$ cat src/rtl/pcs_8b10b_pkg.sv
// Shared 8b/10b constants, PIPE width encodings and small helpers for the PCS RX path.
package pcs_8b10b_pkg;

    localparam logic [9:0] K28_5_RDN = 10'h0FA;
    localparam logic [9:0] K28_5_RDP = 10'h305;

    localparam logic [7:0] K28_5_BYTE = 8'hBC;
    localparam logic [7:0] EDB_BYTE   = 8'hFE;

    localparam logic [2:0] ST_OK       = 3'b000;
    localparam logic [2:0] ST_DEC_ERR  = 3'b100;
    localparam logic [2:0] ST_DISP_ERR = 3'b111;

    localparam logic [5:0] DBW_8  = 6'd8;
    localparam logic [5:0] DBW_16 = 6'd16;
    localparam logic [5:0] DBW_32 = 6'd32;

    typedef enum logic {RD_NEG, RD_POS} rd_t;

    typedef enum logic [1:0] {IMB_ZERO, IMB_POS, IMB_NEG} imb_t;

    // Unknown widths fall back to a single lane.
    function automatic logic [1:0] lanes_m1(input logic [5:0] dbw);
        case (dbw)
            DBW_16:  return 2'd1;
            DBW_32:  return 2'd3;
            default: return 2'd0;
        endcase
    endfunction

    function automatic logic [2:0] status_merge(input logic [2:0] a, input logic [2:0] b);
        if (a == ST_DEC_ERR || b == ST_DEC_ERR)
            return ST_DEC_ERR;
        if (a == ST_DISP_ERR || b == ST_DISP_ERR)
            return ST_DISP_ERR;
        return ST_OK;
    endfunction

endpackage

$ cat src/rtl/pcs_8b10b_dec_core.sv
// Combinational 8b/10b symbol decoder: 5b/6b and 3b/4b lookup, K detection and sub-block imbalance.
module pcs_8b10b_dec_core
    import pcs_8b10b_pkg::*;
(
    input  logic [9:0] sym_i,
    output logic [7:0] byte_o,
    output logic       k_o,
    output logic       code_err_o,
    output imb_t       imb6_o,
    output imb_t       imb4_o
);

    logic [5:0] abcdei;
    logic [3:0] fghj;
    logic [3:0] fghj_k;
    logic [4:0] x;
    logic [2:0] y_d;
    logic [2:0] y_k;
    logic       v6;
    logic       v4d;
    logic       v4k;
    logic       is_k28;
    logic       is_kx7;

    always_comb begin
        abcdei = sym_i[9:4];
        fghj   = sym_i[3:0];
        x      = 5'd0;
        v6     = 1'b1;
        is_k28 = 1'b0;
        case (abcdei)
            6'b100111, 6'b011000: x = 5'd0;
            6'b011101, 6'b100010: x = 5'd1;
            6'b101101, 6'b010010: x = 5'd2;
            6'b110001:            x = 5'd3;
            6'b110101, 6'b001010: x = 5'd4;
            6'b101001:            x = 5'd5;
            6'b011001:            x = 5'd6;
            6'b111000, 6'b000111: x = 5'd7;
            6'b111001, 6'b000110: x = 5'd8;
            6'b100101:            x = 5'd9;
            6'b010101:            x = 5'd10;
            6'b110100:            x = 5'd11;
            6'b001101:            x = 5'd12;
            6'b101100:            x = 5'd13;
            6'b011100:            x = 5'd14;
            6'b010111, 6'b101000: x = 5'd15;
            6'b011011, 6'b100100: x = 5'd16;
            6'b100011:            x = 5'd17;
            6'b010011:            x = 5'd18;
            6'b110010:            x = 5'd19;
            6'b001011:            x = 5'd20;
            6'b101010:            x = 5'd21;
            6'b011010:            x = 5'd22;
            6'b111010, 6'b000101: x = 5'd23;
            6'b110011, 6'b001100: x = 5'd24;
            6'b100110:            x = 5'd25;
            6'b010110:            x = 5'd26;
            6'b110110, 6'b001001: x = 5'd27;
            6'b001110:            x = 5'd28;
            6'b101110, 6'b010001: x = 5'd29;
            6'b011110, 6'b100001: x = 5'd30;
            6'b101011, 6'b010100: x = 5'd31;
            6'b001111, 6'b110000: begin
                x      = 5'd28;
                is_k28 = 1'b1;
            end
            default: v6 = 1'b0;
        endcase

        y_d = 3'd0;
        v4d = 1'b1;
        case (fghj)
            4'b1011, 4'b0100:                   y_d = 3'd0;
            4'b1001:                            y_d = 3'd1;
            4'b0101:                            y_d = 3'd2;
            4'b1100, 4'b0011:                   y_d = 3'd3;
            4'b1101, 4'b0010:                   y_d = 3'd4;
            4'b1010:                            y_d = 3'd5;
            4'b0110:                            y_d = 3'd6;
            4'b1110, 4'b0001, 4'b0111, 4'b1000: y_d = 3'd7;
            default:                            v4d = 1'b0;
        endcase

        // K28 trailers are complemented relative to data; fold the RD+ form onto the RD- table.
        fghj_k = (abcdei == 6'b110000) ? ~fghj : fghj;
        y_k    = 3'd0;
        v4k    = 1'b1;
        case (fghj_k)
            4'b0100: y_k = 3'd0;
            4'b1001: y_k = 3'd1;
            4'b0101: y_k = 3'd2;
            4'b0011: y_k = 3'd3;
            4'b0010: y_k = 3'd4;
            4'b1010: y_k = 3'd5;
            4'b0110: y_k = 3'd6;
            4'b1000: y_k = 3'd7;
            default: v4k = 1'b0;
        endcase

        is_kx7 = v6 && !is_k28
                 && (x == 5'd23 || x == 5'd27 || x == 5'd29 || x == 5'd30)
                 && (fghj == 4'b0111 || fghj == 4'b1000);

        imb6_o = IMB_ZERO;
        if ($countones(abcdei) == 4)
            imb6_o = IMB_POS;
        else if ($countones(abcdei) == 2)
            imb6_o = IMB_NEG;

        imb4_o = IMB_ZERO;
        if ($countones(fghj) == 3)
            imb4_o = IMB_POS;
        else if ($countones(fghj) == 1)
            imb4_o = IMB_NEG;

        code_err_o = !v6 || (is_k28 ? !v4k : !v4d)
                     || (imb6_o == imb4_o && imb6_o != IMB_ZERO);

        byte_o = code_err_o ? EDB_BYTE : {(is_k28 ? y_k : y_d), x};
        k_o    = code_err_o || is_k28 || is_kx7;
    end

endmodule

$ cat src/rtl/pcs_rx_decode_packer.sv
// PCS RX decode/pack: 8b/10b decode with running disparity, then PIPE word packing to 1/2/4 lanes.
// Optional RX_POLARITY_INV_EN adds RX_Polarity, which inverts Sym_In ahead of the decoder.
module pcs_rx_decode_packer
    import pcs_8b10b_pkg::*;
#(
    parameter int SYM_W     = 10,
    parameter int MAX_LANES = 4
) (
    input  logic                   PCLK,
    input  logic                   RST,
    input  logic [5:0]             DataBusWidth,
    input  logic [SYM_W-1:0]       Sym_In,
    input  logic                   Sym_Valid,
    input  logic                   Align_Lock,
`ifdef RX_POLARITY_INV_EN
    input  logic                   RX_Polarity,
`endif
    output logic [8*MAX_LANES-1:0] RX_Data,
    output logic [MAX_LANES-1:0]   RX_DataK,
    output logic [2:0]             RX_Status,
    output logic                   RX_Valid
);

    logic [SYM_W-1:0] sym_dec;
`ifdef RX_POLARITY_INV_EN
    assign sym_dec = RX_Polarity ? ~Sym_In : Sym_In;
`else
    assign sym_dec = Sym_In;
`endif

    logic [7:0] dec_byte;
    logic       dec_k;
    logic       dec_cerr;
    imb_t       imb6;
    imb_t       imb4;

    pcs_8b10b_dec_core u_dec (
        .sym_i      (sym_dec),
        .byte_o     (dec_byte),
        .k_o        (dec_k),
        .code_err_o (dec_cerr),
        .imb6_o     (imb6),
        .imb4_o     (imb4)
    );

    rd_t                   rd_q, rd_d;
    logic                  s1_valid_q, s1_valid_d;
    logic [7:0]            s1_byte_q, s1_byte_d;
    logic                  s1_k_q, s1_k_d;
    logic                  s1_cerr_q, s1_cerr_d;
    logic                  s1_derr_q, s1_derr_d;
    logic                  sym_pos, sym_neg;

    logic [1:0]            lane_q, lane_d;
    logic [8*MAX_LANES-1:0] acc_q, acc_d;
    logic [MAX_LANES-1:0]  acck_q, acck_d;
    logic [2:0]            st_q, st_d;
    logic [5:0]            dbw_q, dbw_d;
    logic [8*MAX_LANES-1:0] rx_data_q, rx_data_d;
    logic [MAX_LANES-1:0]  rx_k_q, rx_k_d;
    logic [2:0]            rx_st_q, rx_st_d;
    logic                  rx_valid_q, rx_valid_d;

    logic [1:0]            n_m1;
    logic                  restart;
    logic [1:0]            lane_eff;
    logic [8*MAX_LANES-1:0] acc_n;
    logic [MAX_LANES-1:0]  k_n;
    logic [2:0]            sym_st;
    logic [2:0]            st_n;

    always_comb begin
        sym_pos = (imb6 == IMB_POS && imb4 == IMB_ZERO) || (imb6 == IMB_ZERO && imb4 == IMB_POS);
        sym_neg = (imb6 == IMB_NEG && imb4 == IMB_ZERO) || (imb6 == IMB_ZERO && imb4 == IMB_NEG);
        rd_d       = rd_q;
        s1_valid_d = 1'b0;
        s1_byte_d  = s1_byte_q;
        s1_k_d     = s1_k_q;
        s1_cerr_d  = s1_cerr_q;
        s1_derr_d  = s1_derr_q;
        if (!Align_Lock) begin
            rd_d = RD_NEG;
        end else if (Sym_Valid) begin
            s1_valid_d = 1'b1;
            s1_byte_d  = dec_byte;
            s1_k_d     = dec_k;
            s1_cerr_d  = dec_cerr;
            s1_derr_d  = 1'b0;
            // A wrong-polarity symbol is flagged but still resyncs RD to its own polarity.
            if (!dec_cerr) begin
                if (sym_pos) begin
                    s1_derr_d = (rd_q == RD_POS);
                    rd_d      = RD_POS;
                end else if (sym_neg) begin
                    s1_derr_d = (rd_q == RD_NEG);
                    rd_d      = RD_NEG;
                end
            end
        end
    end

    always_comb begin
        n_m1       = lanes_m1(DataBusWidth);
        dbw_d      = DataBusWidth;
        lane_d     = lane_q;
        acc_d      = acc_q;
        acck_d     = acck_q;
        st_d       = st_q;
        rx_data_d  = rx_data_q;
        rx_k_d     = rx_k_q;
        rx_st_d    = rx_st_q;
        rx_valid_d = 1'b0;
        restart    = 1'b0;
        lane_eff   = lane_q;
        acc_n      = acc_q;
        k_n        = acck_q;
        sym_st     = s1_cerr_q ? ST_DEC_ERR : (s1_derr_q ? ST_DISP_ERR : ST_OK);
        st_n       = st_q;

        if (!Align_Lock || (DataBusWidth != dbw_q && !s1_valid_q)) begin
            lane_d = 2'd0;
            acc_d  = '0;
            acck_d = '0;
            st_d   = ST_OK;
        end else if (s1_valid_q) begin
            // Width change or a mid-word comma discards the partial word and restarts at lane 0.
            restart  = (DataBusWidth != dbw_q) || (lane_q == 2'd0)
                       || (s1_k_q && s1_byte_q == K28_5_BYTE && n_m1 != 2'd0);
            lane_eff = restart ? 2'd0 : lane_q;
            acc_n    = restart ? '0 : acc_q;
            k_n      = restart ? '0 : acck_q;
            st_n     = status_merge(restart ? ST_OK : st_q, sym_st);
            acc_n[{lane_eff, 3'b000} +: 8] = s1_byte_q;
            k_n[lane_eff]                  = s1_k_q;
            if (lane_eff >= n_m1) begin
                rx_data_d  = acc_n;
                rx_k_d     = k_n;
                rx_st_d    = st_n;
                rx_valid_d = 1'b1;
                lane_d     = 2'd0;
                acc_d      = '0;
                acck_d     = '0;
                st_d       = ST_OK;
            end else begin
                lane_d = lane_eff + 2'd1;
                acc_d  = acc_n;
                acck_d = k_n;
                st_d   = st_n;
            end
        end
    end

    always_ff @(posedge PCLK) begin
        if (RST) begin
            rd_q       <= RD_NEG;
            s1_valid_q <= 1'b0;
            s1_byte_q  <= '0;
            s1_k_q     <= 1'b0;
            s1_cerr_q  <= 1'b0;
            s1_derr_q  <= 1'b0;
            lane_q     <= '0;
            acc_q      <= '0;
            acck_q     <= '0;
            st_q       <= ST_OK;
            dbw_q      <= '0;
            rx_data_q  <= '0;
            rx_k_q     <= '0;
            rx_st_q    <= ST_OK;
            rx_valid_q <= 1'b0;
        end else begin
            rd_q       <= rd_d;
            s1_valid_q <= s1_valid_d;
            s1_byte_q  <= s1_byte_d;
            s1_k_q     <= s1_k_d;
            s1_cerr_q  <= s1_cerr_d;
            s1_derr_q  <= s1_derr_d;
            lane_q     <= lane_d;
            acc_q      <= acc_d;
            acck_q     <= acck_d;
            st_q       <= st_d;
            dbw_q      <= dbw_d;
            rx_data_q  <= rx_data_d;
            rx_k_q     <= rx_k_d;
            rx_st_q    <= rx_st_d;
            rx_valid_q <= rx_valid_d;
        end
    end

    assign RX_Data   = rx_data_q;
    assign RX_DataK  = rx_k_q;
    assign RX_Status = rx_st_q;
    assign RX_Valid  = rx_valid_q;

endmodule
$ cat config.mk
export PLATFORM = ihp-sg13g2
export DESIGN_NAME = pcs_rx_decode_packer
export DESIGN_NICKNAME = d
export VERILOG_FILES = /design/src/rtl/pcs_8b10b_pkg.sv /design/src/rtl/pcs_8b10b_dec_core.sv /design/src/rtl/pcs_rx_decode_packer.sv
export SDC_FILE = /design/constraint.sdc
export NUM_CORES = 1
export LEC_CHECK = 0
export BUFFER_PORTS_ARGS = -buffer_cell sg13g2_buf_4
export CAP_MARGIN = 20
export CORE_MARGIN = 22
export CORE_UTILIZATION = 45
export DETAILED_ROUTE_END_ITERATION = 8
export SETUP_SLACK_MARGIN = 0.5
export SYNTH_ARGS = -nofsm -noshare
export SYNTH_HDL_FRONTEND = slang
export SYNTH_SLANG_ARGS = --single-unit
$ cat constraint.sdc
create_clock -name PCLK -period 5.08 [get_ports PCLK]
set_input_delay 1.016 -clock PCLK [delete_from_list [all_inputs] [get_ports PCLK]]
set_output_delay 1.016 -clock PCLK [all_outputs]
set_load 0.005 [all_outputs]
* After elaboration in Yosys (flattened, before gate mapping)
Index checks and enable logic that the tools add are counted.
** Word-level totals
- Register bits :: 100
- Bits in latches :: 0
- RAM bits :: 0
- Bits in read-only memories :: 0
- Bits of input ports :: 20
- Output and inout port bits :: 40
- Logic and storage cells :: 241
- Memories :: 0
** Cells by class
- Add/sub/neg operators :: 10
- Multiply operators :: 0
- Div/mod/pow operators :: 0
- Magnitude comparators :: 3
- Eq/ne operators :: 91
- Shifts and indexed selects :: 2
- Muxes and demuxes :: 48
- Bitwise operators :: 6
- Reduce and logical (&&, ||, !) cells :: 66
** Operator list (number)
- $pmux 5 s31 :: 1
- $eq 6x6->1 const B :: 25
- $add 32x32->32 :: 3
- $eq 6x5->1 const B :: 15
- $eq 32x3->1 const B :: 2
- $mux 32 :: 2
- $reduce_or 48->1 :: 1
- $eq 6x4->1 const B :: 7
- $pmux 3 s7 :: 2
- $eq 4x4->1 const B :: 10
- $reduce_or 2->1 :: 18
- $bwmux 32 :: 1
- $eq 32x2->1 const B :: 1
- $eq 32x4->1 const B :: 1
- $shift 8x7->32 const A :: 1
- $shiftx 8x7->32 :: 1
- $eq 4x3->1 const B :: 7
- $mux 3 :: 9
- $eq 5x5->1 const B :: 4
- $mux 1 :: 20
- $eq 6x3->1 const B :: 3
- $eq 4x2->1 const B :: 4
- $logic_or 1x1->1 :: 15
- $reduce_or 14->1 :: 1
- other kinds (30) :: 72

* Logic depth before layout (Yosys ltp)
- Depth after elaboration :: 17
- Gate-level depth with buffers :: 11
- Mapped depth without buffers :: 8

* Cells and area by module
A second synthesis with hierarchy kept.
** Unflattened totals
- Cells, all modules :: 774
- Area, all modules :: 11493.6 um2
** By module, submodules not included
- pcs_rx_decode_packer :: instances 1, cells each 542, area an instance 9300.6 um2, sequential area each 4800.9 um2
- pcs_8b10b_dec_core :: instances 1, cells each 232, area an instance 2193.0 um2, sequential area each 0.0 um2

* Worst setup path before layout
No wires, ideal clock.
- Path kind :: input to register
- Start point :: input port Sym_In[5]
- End point :: register s1_byte_q[4]
- Setup time :: 0.135 ns
- Arrival time :: 2.194 ns
- Required time :: 4.945 ns
- Path slack :: 2.751 ns
- Cell stages on the path :: 10
- Path buffers :: 2
- Cell sequence :: buf_4 > nor4_2 > nand2_1 > mux2_1 > nand4_1 > a21oi_1 > and3_1 > buf_8 > and3_1 > a221oi_1
** Between the ends
- Cells in the longest elaborated chain, start to end :: 10
- Elaborated cells on any way between the ends :: 94
- Those cells by class :: add/sub: 3; eq/ne: 59; mux: 9; reduce/logical: 23
** RTL lines
- start, declared :: line pcs_rx_decode_packer.sv:12 : input logic [SYM_W-1:0] Sym_In,
- $add 1x1->2 (not written as such) or $eq 6x6->1 (tied branches)
- $add 32x32->32 (not written as such) or $mux 4 (tied branches) :: line pcs_8b10b_dec_core.sv:106, pcs_8b10b_dec_core.sv:108, pcs_8b10b_dec_core.sv:86
- $add 32x32->32 (not written as such), or another cell as far along :: line pcs_8b10b_dec_core.sv:106, pcs_8b10b_dec_core.sv:108
- $eq 32x3->1 or $reduce_or 8->1 (tied branches)
- $mux 2 or $mux 1 (tied branches) :: line pcs_8b10b_dec_core.sv:108, pcs_8b10b_dec_core.sv:89
- $mux 2 or $logic_not 1->1 (tied branches) :: line pcs_8b10b_dec_core.sv:106, pcs_8b10b_dec_core.sv:117
- $eq 2x2->1, or another cell as far along :: line pcs_8b10b_dec_core.sv:118 : || (imb6_o == imb4_o && imb6_o != IMB_ZERO);
- $logic_and 1x1->1 or $logic_or 1x1->1 (tied branches) :: line pcs_8b10b_dec_core.sv:118, pcs_8b10b_dec_core.sv:117
- $logic_or 1x1->1 :: line pcs_8b10b_dec_core.sv:118
- $mux 8 (*) :: line pcs_8b10b_dec_core.sv:120 : byte_o = code_err_o ? EDB_BYTE : {(is_k28 ? y_k : y_d), x};
- end signal, assigned :: line pcs_rx_decode_packer.sv:173 : s1_byte_q <= s1_byte_d;
- end, declared :: line pcs_rx_decode_packer.sv:48 : logic [7:0] s1_byte_q, s1_byte_d;
Mark *: on every way between the ends. The rest lies on a longest branch, timed or not.
A chain may end at the register's enable or synchronous reset.

* Final worst setup path
- Start point :: input port DataBusWidth[4]
- End point :: register rx_data_q[28], in the netlist RX_Data[28]
** Between the ends
- Cells in the longest elaborated chain, start to end :: 9
- Elaborated cells on any way between the ends :: 19
- Those cells by class :: add/sub: 1; order compare: 1; eq/ne: 3; shift: 2; mux: 4; bitwise: 1; reduce/logical: 7
** RTL lines
- start, declared :: line pcs_rx_decode_packer.sv:11 : input logic [5:0] DataBusWidth,
- $eq 6x6->1 or $eq 6x5->1 (tied branches) :: line pcs_8b10b_pkg.sv:24 : case (dbw)
- $pmux 2 s2 :: line pcs_8b10b_pkg.sv:24
- $reduce_bool 2->1 :: line pcs_rx_decode_packer.sv:128 : || (s1_k_q && s1_byte_q == K28_5_BYTE && n_m1 != 2'd0);
- $logic_and 1x1->1 :: line pcs_rx_decode_packer.sv:128
- $logic_or 1x1->1 :: line pcs_rx_decode_packer.sv:128
- $mux 2 :: line pcs_rx_decode_packer.sv:129 : lane_eff = restart ? 2'd0 : lane_q;
- $neg 5->7 :: line pcs_rx_decode_packer.sv:133 : acc_n[{lane_eff, 3'b000} +: 8] = s1_byte_q;
- $shiftx 8x7->32 or $shift 8x7->32 (tied branches) :: line pcs_rx_decode_packer.sv:133
- $bwmux 32 :: line pcs_rx_decode_packer.sv:133
- end signal, assigned :: line pcs_rx_decode_packer.sv:182 : rx_data_q <= rx_data_d;
- end, declared :: line pcs_rx_decode_packer.sv:59 : logic [8*MAX_LANES-1:0] rx_data_q, rx_data_d;
Parallel ways exist; a longest one is shown, timed or not.

==> summary.txt <==
Critical path
  • Critical Path Max Stage Delay: approximately 0.21 ns
  • Critical path type: in -> reg
  • CP bufs+invs: 5
  • Slowest stage cell, crit path: buf_1
  • Crit path capture type: register
  • Worst R2R Setup Slack: between 2 and 3 ns
  • Worst-path cell chain: buf_4 > xnor2_1 > nand4_1 > nor3_2 > nand3_1 > a21oi_2 > nand3_1 > buf_1 > buf_1 > buf_1 > buf_1 > mux2_1 > nor2b_1
  • Reg-to-Reg End: RX_Data[28]
  • Worst EP required: between 5 and 6 ns
  • Worst reg2reg startpoint: dbw_q[2]
  • Most used cell, CP: buf_1
  • Crit path arrival time: around 3.1 ns
  • Cell depth of the worst setup path: 13
  • Crit Path Max Fanout: 8
  • Register-to-Register Path Depth: 12
  • Cell family with most CP delay: simple AND/OR/NAND/NOR gates
  • Crit start category: input port

Routing
  • Avg WL per Cell: approximately 23 microns
  • DR vias: roughly 5700
  • Number of vias per cell: between 5 and 6
  • Routed Metal4 length: between 600 and 700 microns
  • Residual DRC count: 0
  • Initial DRC count: around 390
  • Initial DRT Pass Iterations: 4
  • Metal2 WL: around 12000 microns
  • Final wirelength: approximately 22000 microns
  • Post-DRT Antenna Nets: 0
  • Routed wire length on Metal3: 9900 microns

Outcome
  • Run status: finished, violations left
  • Failing checks: fanout limit

Cells and area
  • Design area: 13500 sq um
  • Total inserted antenna cells: 0
  • Final nets: 971
  • Register area: 4800 sq um
  • Final core utilization: a little under three fifths
  • Commonest cells after routing, fill and taps aside: dfrbpq_1 (98), tiehi (98), nor2_1 (96)
  • Fillcell total: between 1000 and 1500
  • Share of cells above drive strength 1: under 10%
  • Syn-to-layout area delta: 20.5%
  • Area of the multi-input gates: around 5500 sq um

Clock network
  • Clock root cell: buf_8
  • CTS tree: done
  • Setup bufs post-CTS: 0
  • PostCTS Resize Cnt: 0
  • H-tree Lvls: 4
  • Clk buf depth: 2
  • Clk Latency, worst-skew pair: 0.30 ns
  • # hold bufs at CTS: 0
  • Clk sinks: 98
  • Clock Pin Slew Worst Setup and Hold Paths: about 0.03 ns
  • Num CTS Buffers: 17

Timing
  • Min cycle time layout: a little under 3 ns
  • Final hold violation count: 0
  • Final worst setup slack: 2.18 ns
  • RSZ-0062 raised after global routing: false
  • Part of the cycle the worst path needs: between 50% and 60%
  • Final setup fails: 0
  • Worst-margin pin slew: about 0.32 ns
  • Final slew viol count: 0
  • FMAX: 345 MHz
  • Sum Neg Setup Slack: 0 ns
  • Clock Skew: 0.00781 ns
  • Pins over their fanout limit: 1
  • Worst slew margin: 87.2%

Floorplanning
  • Die span in x: between 200 and 250 microns
  • Initial Utilization: a little under half
  • Die footprint: between 40000 and 50000 sq um
  • Chip height: 202 microns
  • Core area: between 20000 and 25000 sq um
  • I/O pin cnt: 60
  • Core Rows: a little over 40
  • N_taps: 0

Global route
  • GRT Util Overall: ~7.6%
  • Vias in the first global route: about 5700
  • Gr ovfl total: 0
  • First-pass GRT wire length: around 36000 microns
  • Pin count of the biggest net entering global routing: 17
  • Antenna violations before repair: 0

Synthesis
  • Ranking of synthesized cells by area: dfrbpq_1 (43%), nor2_1 (6.2%), nand2_1 (5.3%)
  • Top cell type's share of synthesized area: 43.0%
  • Post-Syn Instances: about 770
  • Synth Area per Inst: ~14 sq um
  • Post-synth top flop: dfrbpq_1
  • Synth warn: 1
  • Multiplexer area fraction after synthesis: between 4 and 5%
  • Mapped Area: about 11000 sq um
  • Xor and xnor area share after synthesis: slightly above 2%
  • Main combinational cell family by area after synthesis: simple AND/OR/NAND/NOR gates
  • #FFs+latches synth: 98
  • Sequential share of the synthesized area: between 40% and 50%
  • Post-synthesis simple-gate area fraction: between 20% and 30%
  • Post-synth cell types: 34
  • Compound-gate portion of the synthesized area: about 17%
  • Synth area leader: dfrbpq_1

Flow run
  • Number of max-cap violations: 0

Pwr
  • Maximum VDD drop: 2.69 mV
  • Leak: 745 nW
  • Pwr/cell area: between 100 and 150 nW/um^2
  • Tot Pwr: around 1.9 mW

Worst hold path
  • Hold wc startpoint: acc_q[20]
  • Hold Path End: acc_q[20]
  • HP Class: reg -> reg
  • Hold Path Depth: 2

Placement
  • Placed instance area: 12600 sq um
  • DP Wirelength: about 18000 microns
  • I/O Buffers: around 60
  • Dpl ws: 1.90 ns
  • RePlAce Congestion: 0.503
## cell usage after synthesis, types with 7 or more instances
cell type,number
nor2_1,96
nor3_1,17
a21o_1,10
a22oi_1,49
nand2b_1,19
or2_1,7
xnor2_1,10
nor2b_1,37
dfrbpq_1,98
buf_2,10
a21oi_1,58
nand4_1,8
nand3_1,20
inv_1,35
buf_1,52
a221oi_1,16
and2_1,15
nand3b_1,13
mux2_1,29
o21ai_1,55
nand2_1,81
## metrics by stage
step                      hold slack [ns]  std cells
after floorplan                     0.272        868
after global placement              0.291        932
after detailed placement            0.296        932
after CTS                           0.305        963
after global routing                0.319        963
final                               0.302        963
## worst max-delay path by stage
stage / from / endpoint / slack, ns
after floorplan: Sym_In[5] / s1_byte_q[4] / 2.75
after global placement: DataBusWidth[3] / RX_Data[24] / 2.03
after detailed placement: DataBusWidth[4] / RX_Data[28] / 1.90
after CTS: DataBusWidth[4] / RX_Data[28] / 2.21
after global routing: DataBusWidth[2] / RX_Data[28] / 2.04
final: DataBusWidth[4] / RX_Data[28] / 2.18
## worst reg2reg max path: cells and delay by family, from the launching register on
family	cells	stage delay (ns)
XOR/XNOR	1	0.09
multiplexers	1	0.17
AO/OA/AOI/OAI	1	0.18
AND/OR/NAND/NOR	5	0.81
buffers and inverters	4	0.72
flip-flops	1	0.19
## report_power, final
part           internal [mW]  total, mW  switching [mW]
registers               1.06       1.07         0.00953
logic                 0.0506      0.127          0.0761
clock network          0.479      0.717           0.237
total                   1.59       1.91           0.322
## sequential cells by signal, summed over array words and instances (netlist names), 2 cells and up
| name | count |
|---|---|
| RX_Status | 2 |
| lane_q | 2 |
| RX_DataK | 4 |
| dbw_q | 6 |
| acc_q | 32 |
| RX_Data | 32 |
| acck_q | 4 |
| s1_byte_q | 8 |
| st_q | 2 |
## cells by family after synthesis
kind of cell	count (synthesis)
compound gates	189
xor+xnor	16
buf+inv	107
flops	98
mux	29
other cells	1
simple gates	331
## metal layers
layer	share of wire, %	global-route usage (%)
Metal5	0	0
Metal4	3.1	0.0111
Metal2	53	19.6
Metal3	44	11.5
## area by class of cell
cell class | instances | area share [%]
Multi-Input combinational cell | 565 | 41.0
Inverter | 35 | 1.41
Timing Repair Buffer | 136 | 10.5
Clock buffer | 17 | 5.56
Sequential cell | 98 | 35.7
Clock inverter | 14 | 0.566
Tie cell | 98 | 5.28
Power figures use the tool's default switching activity.
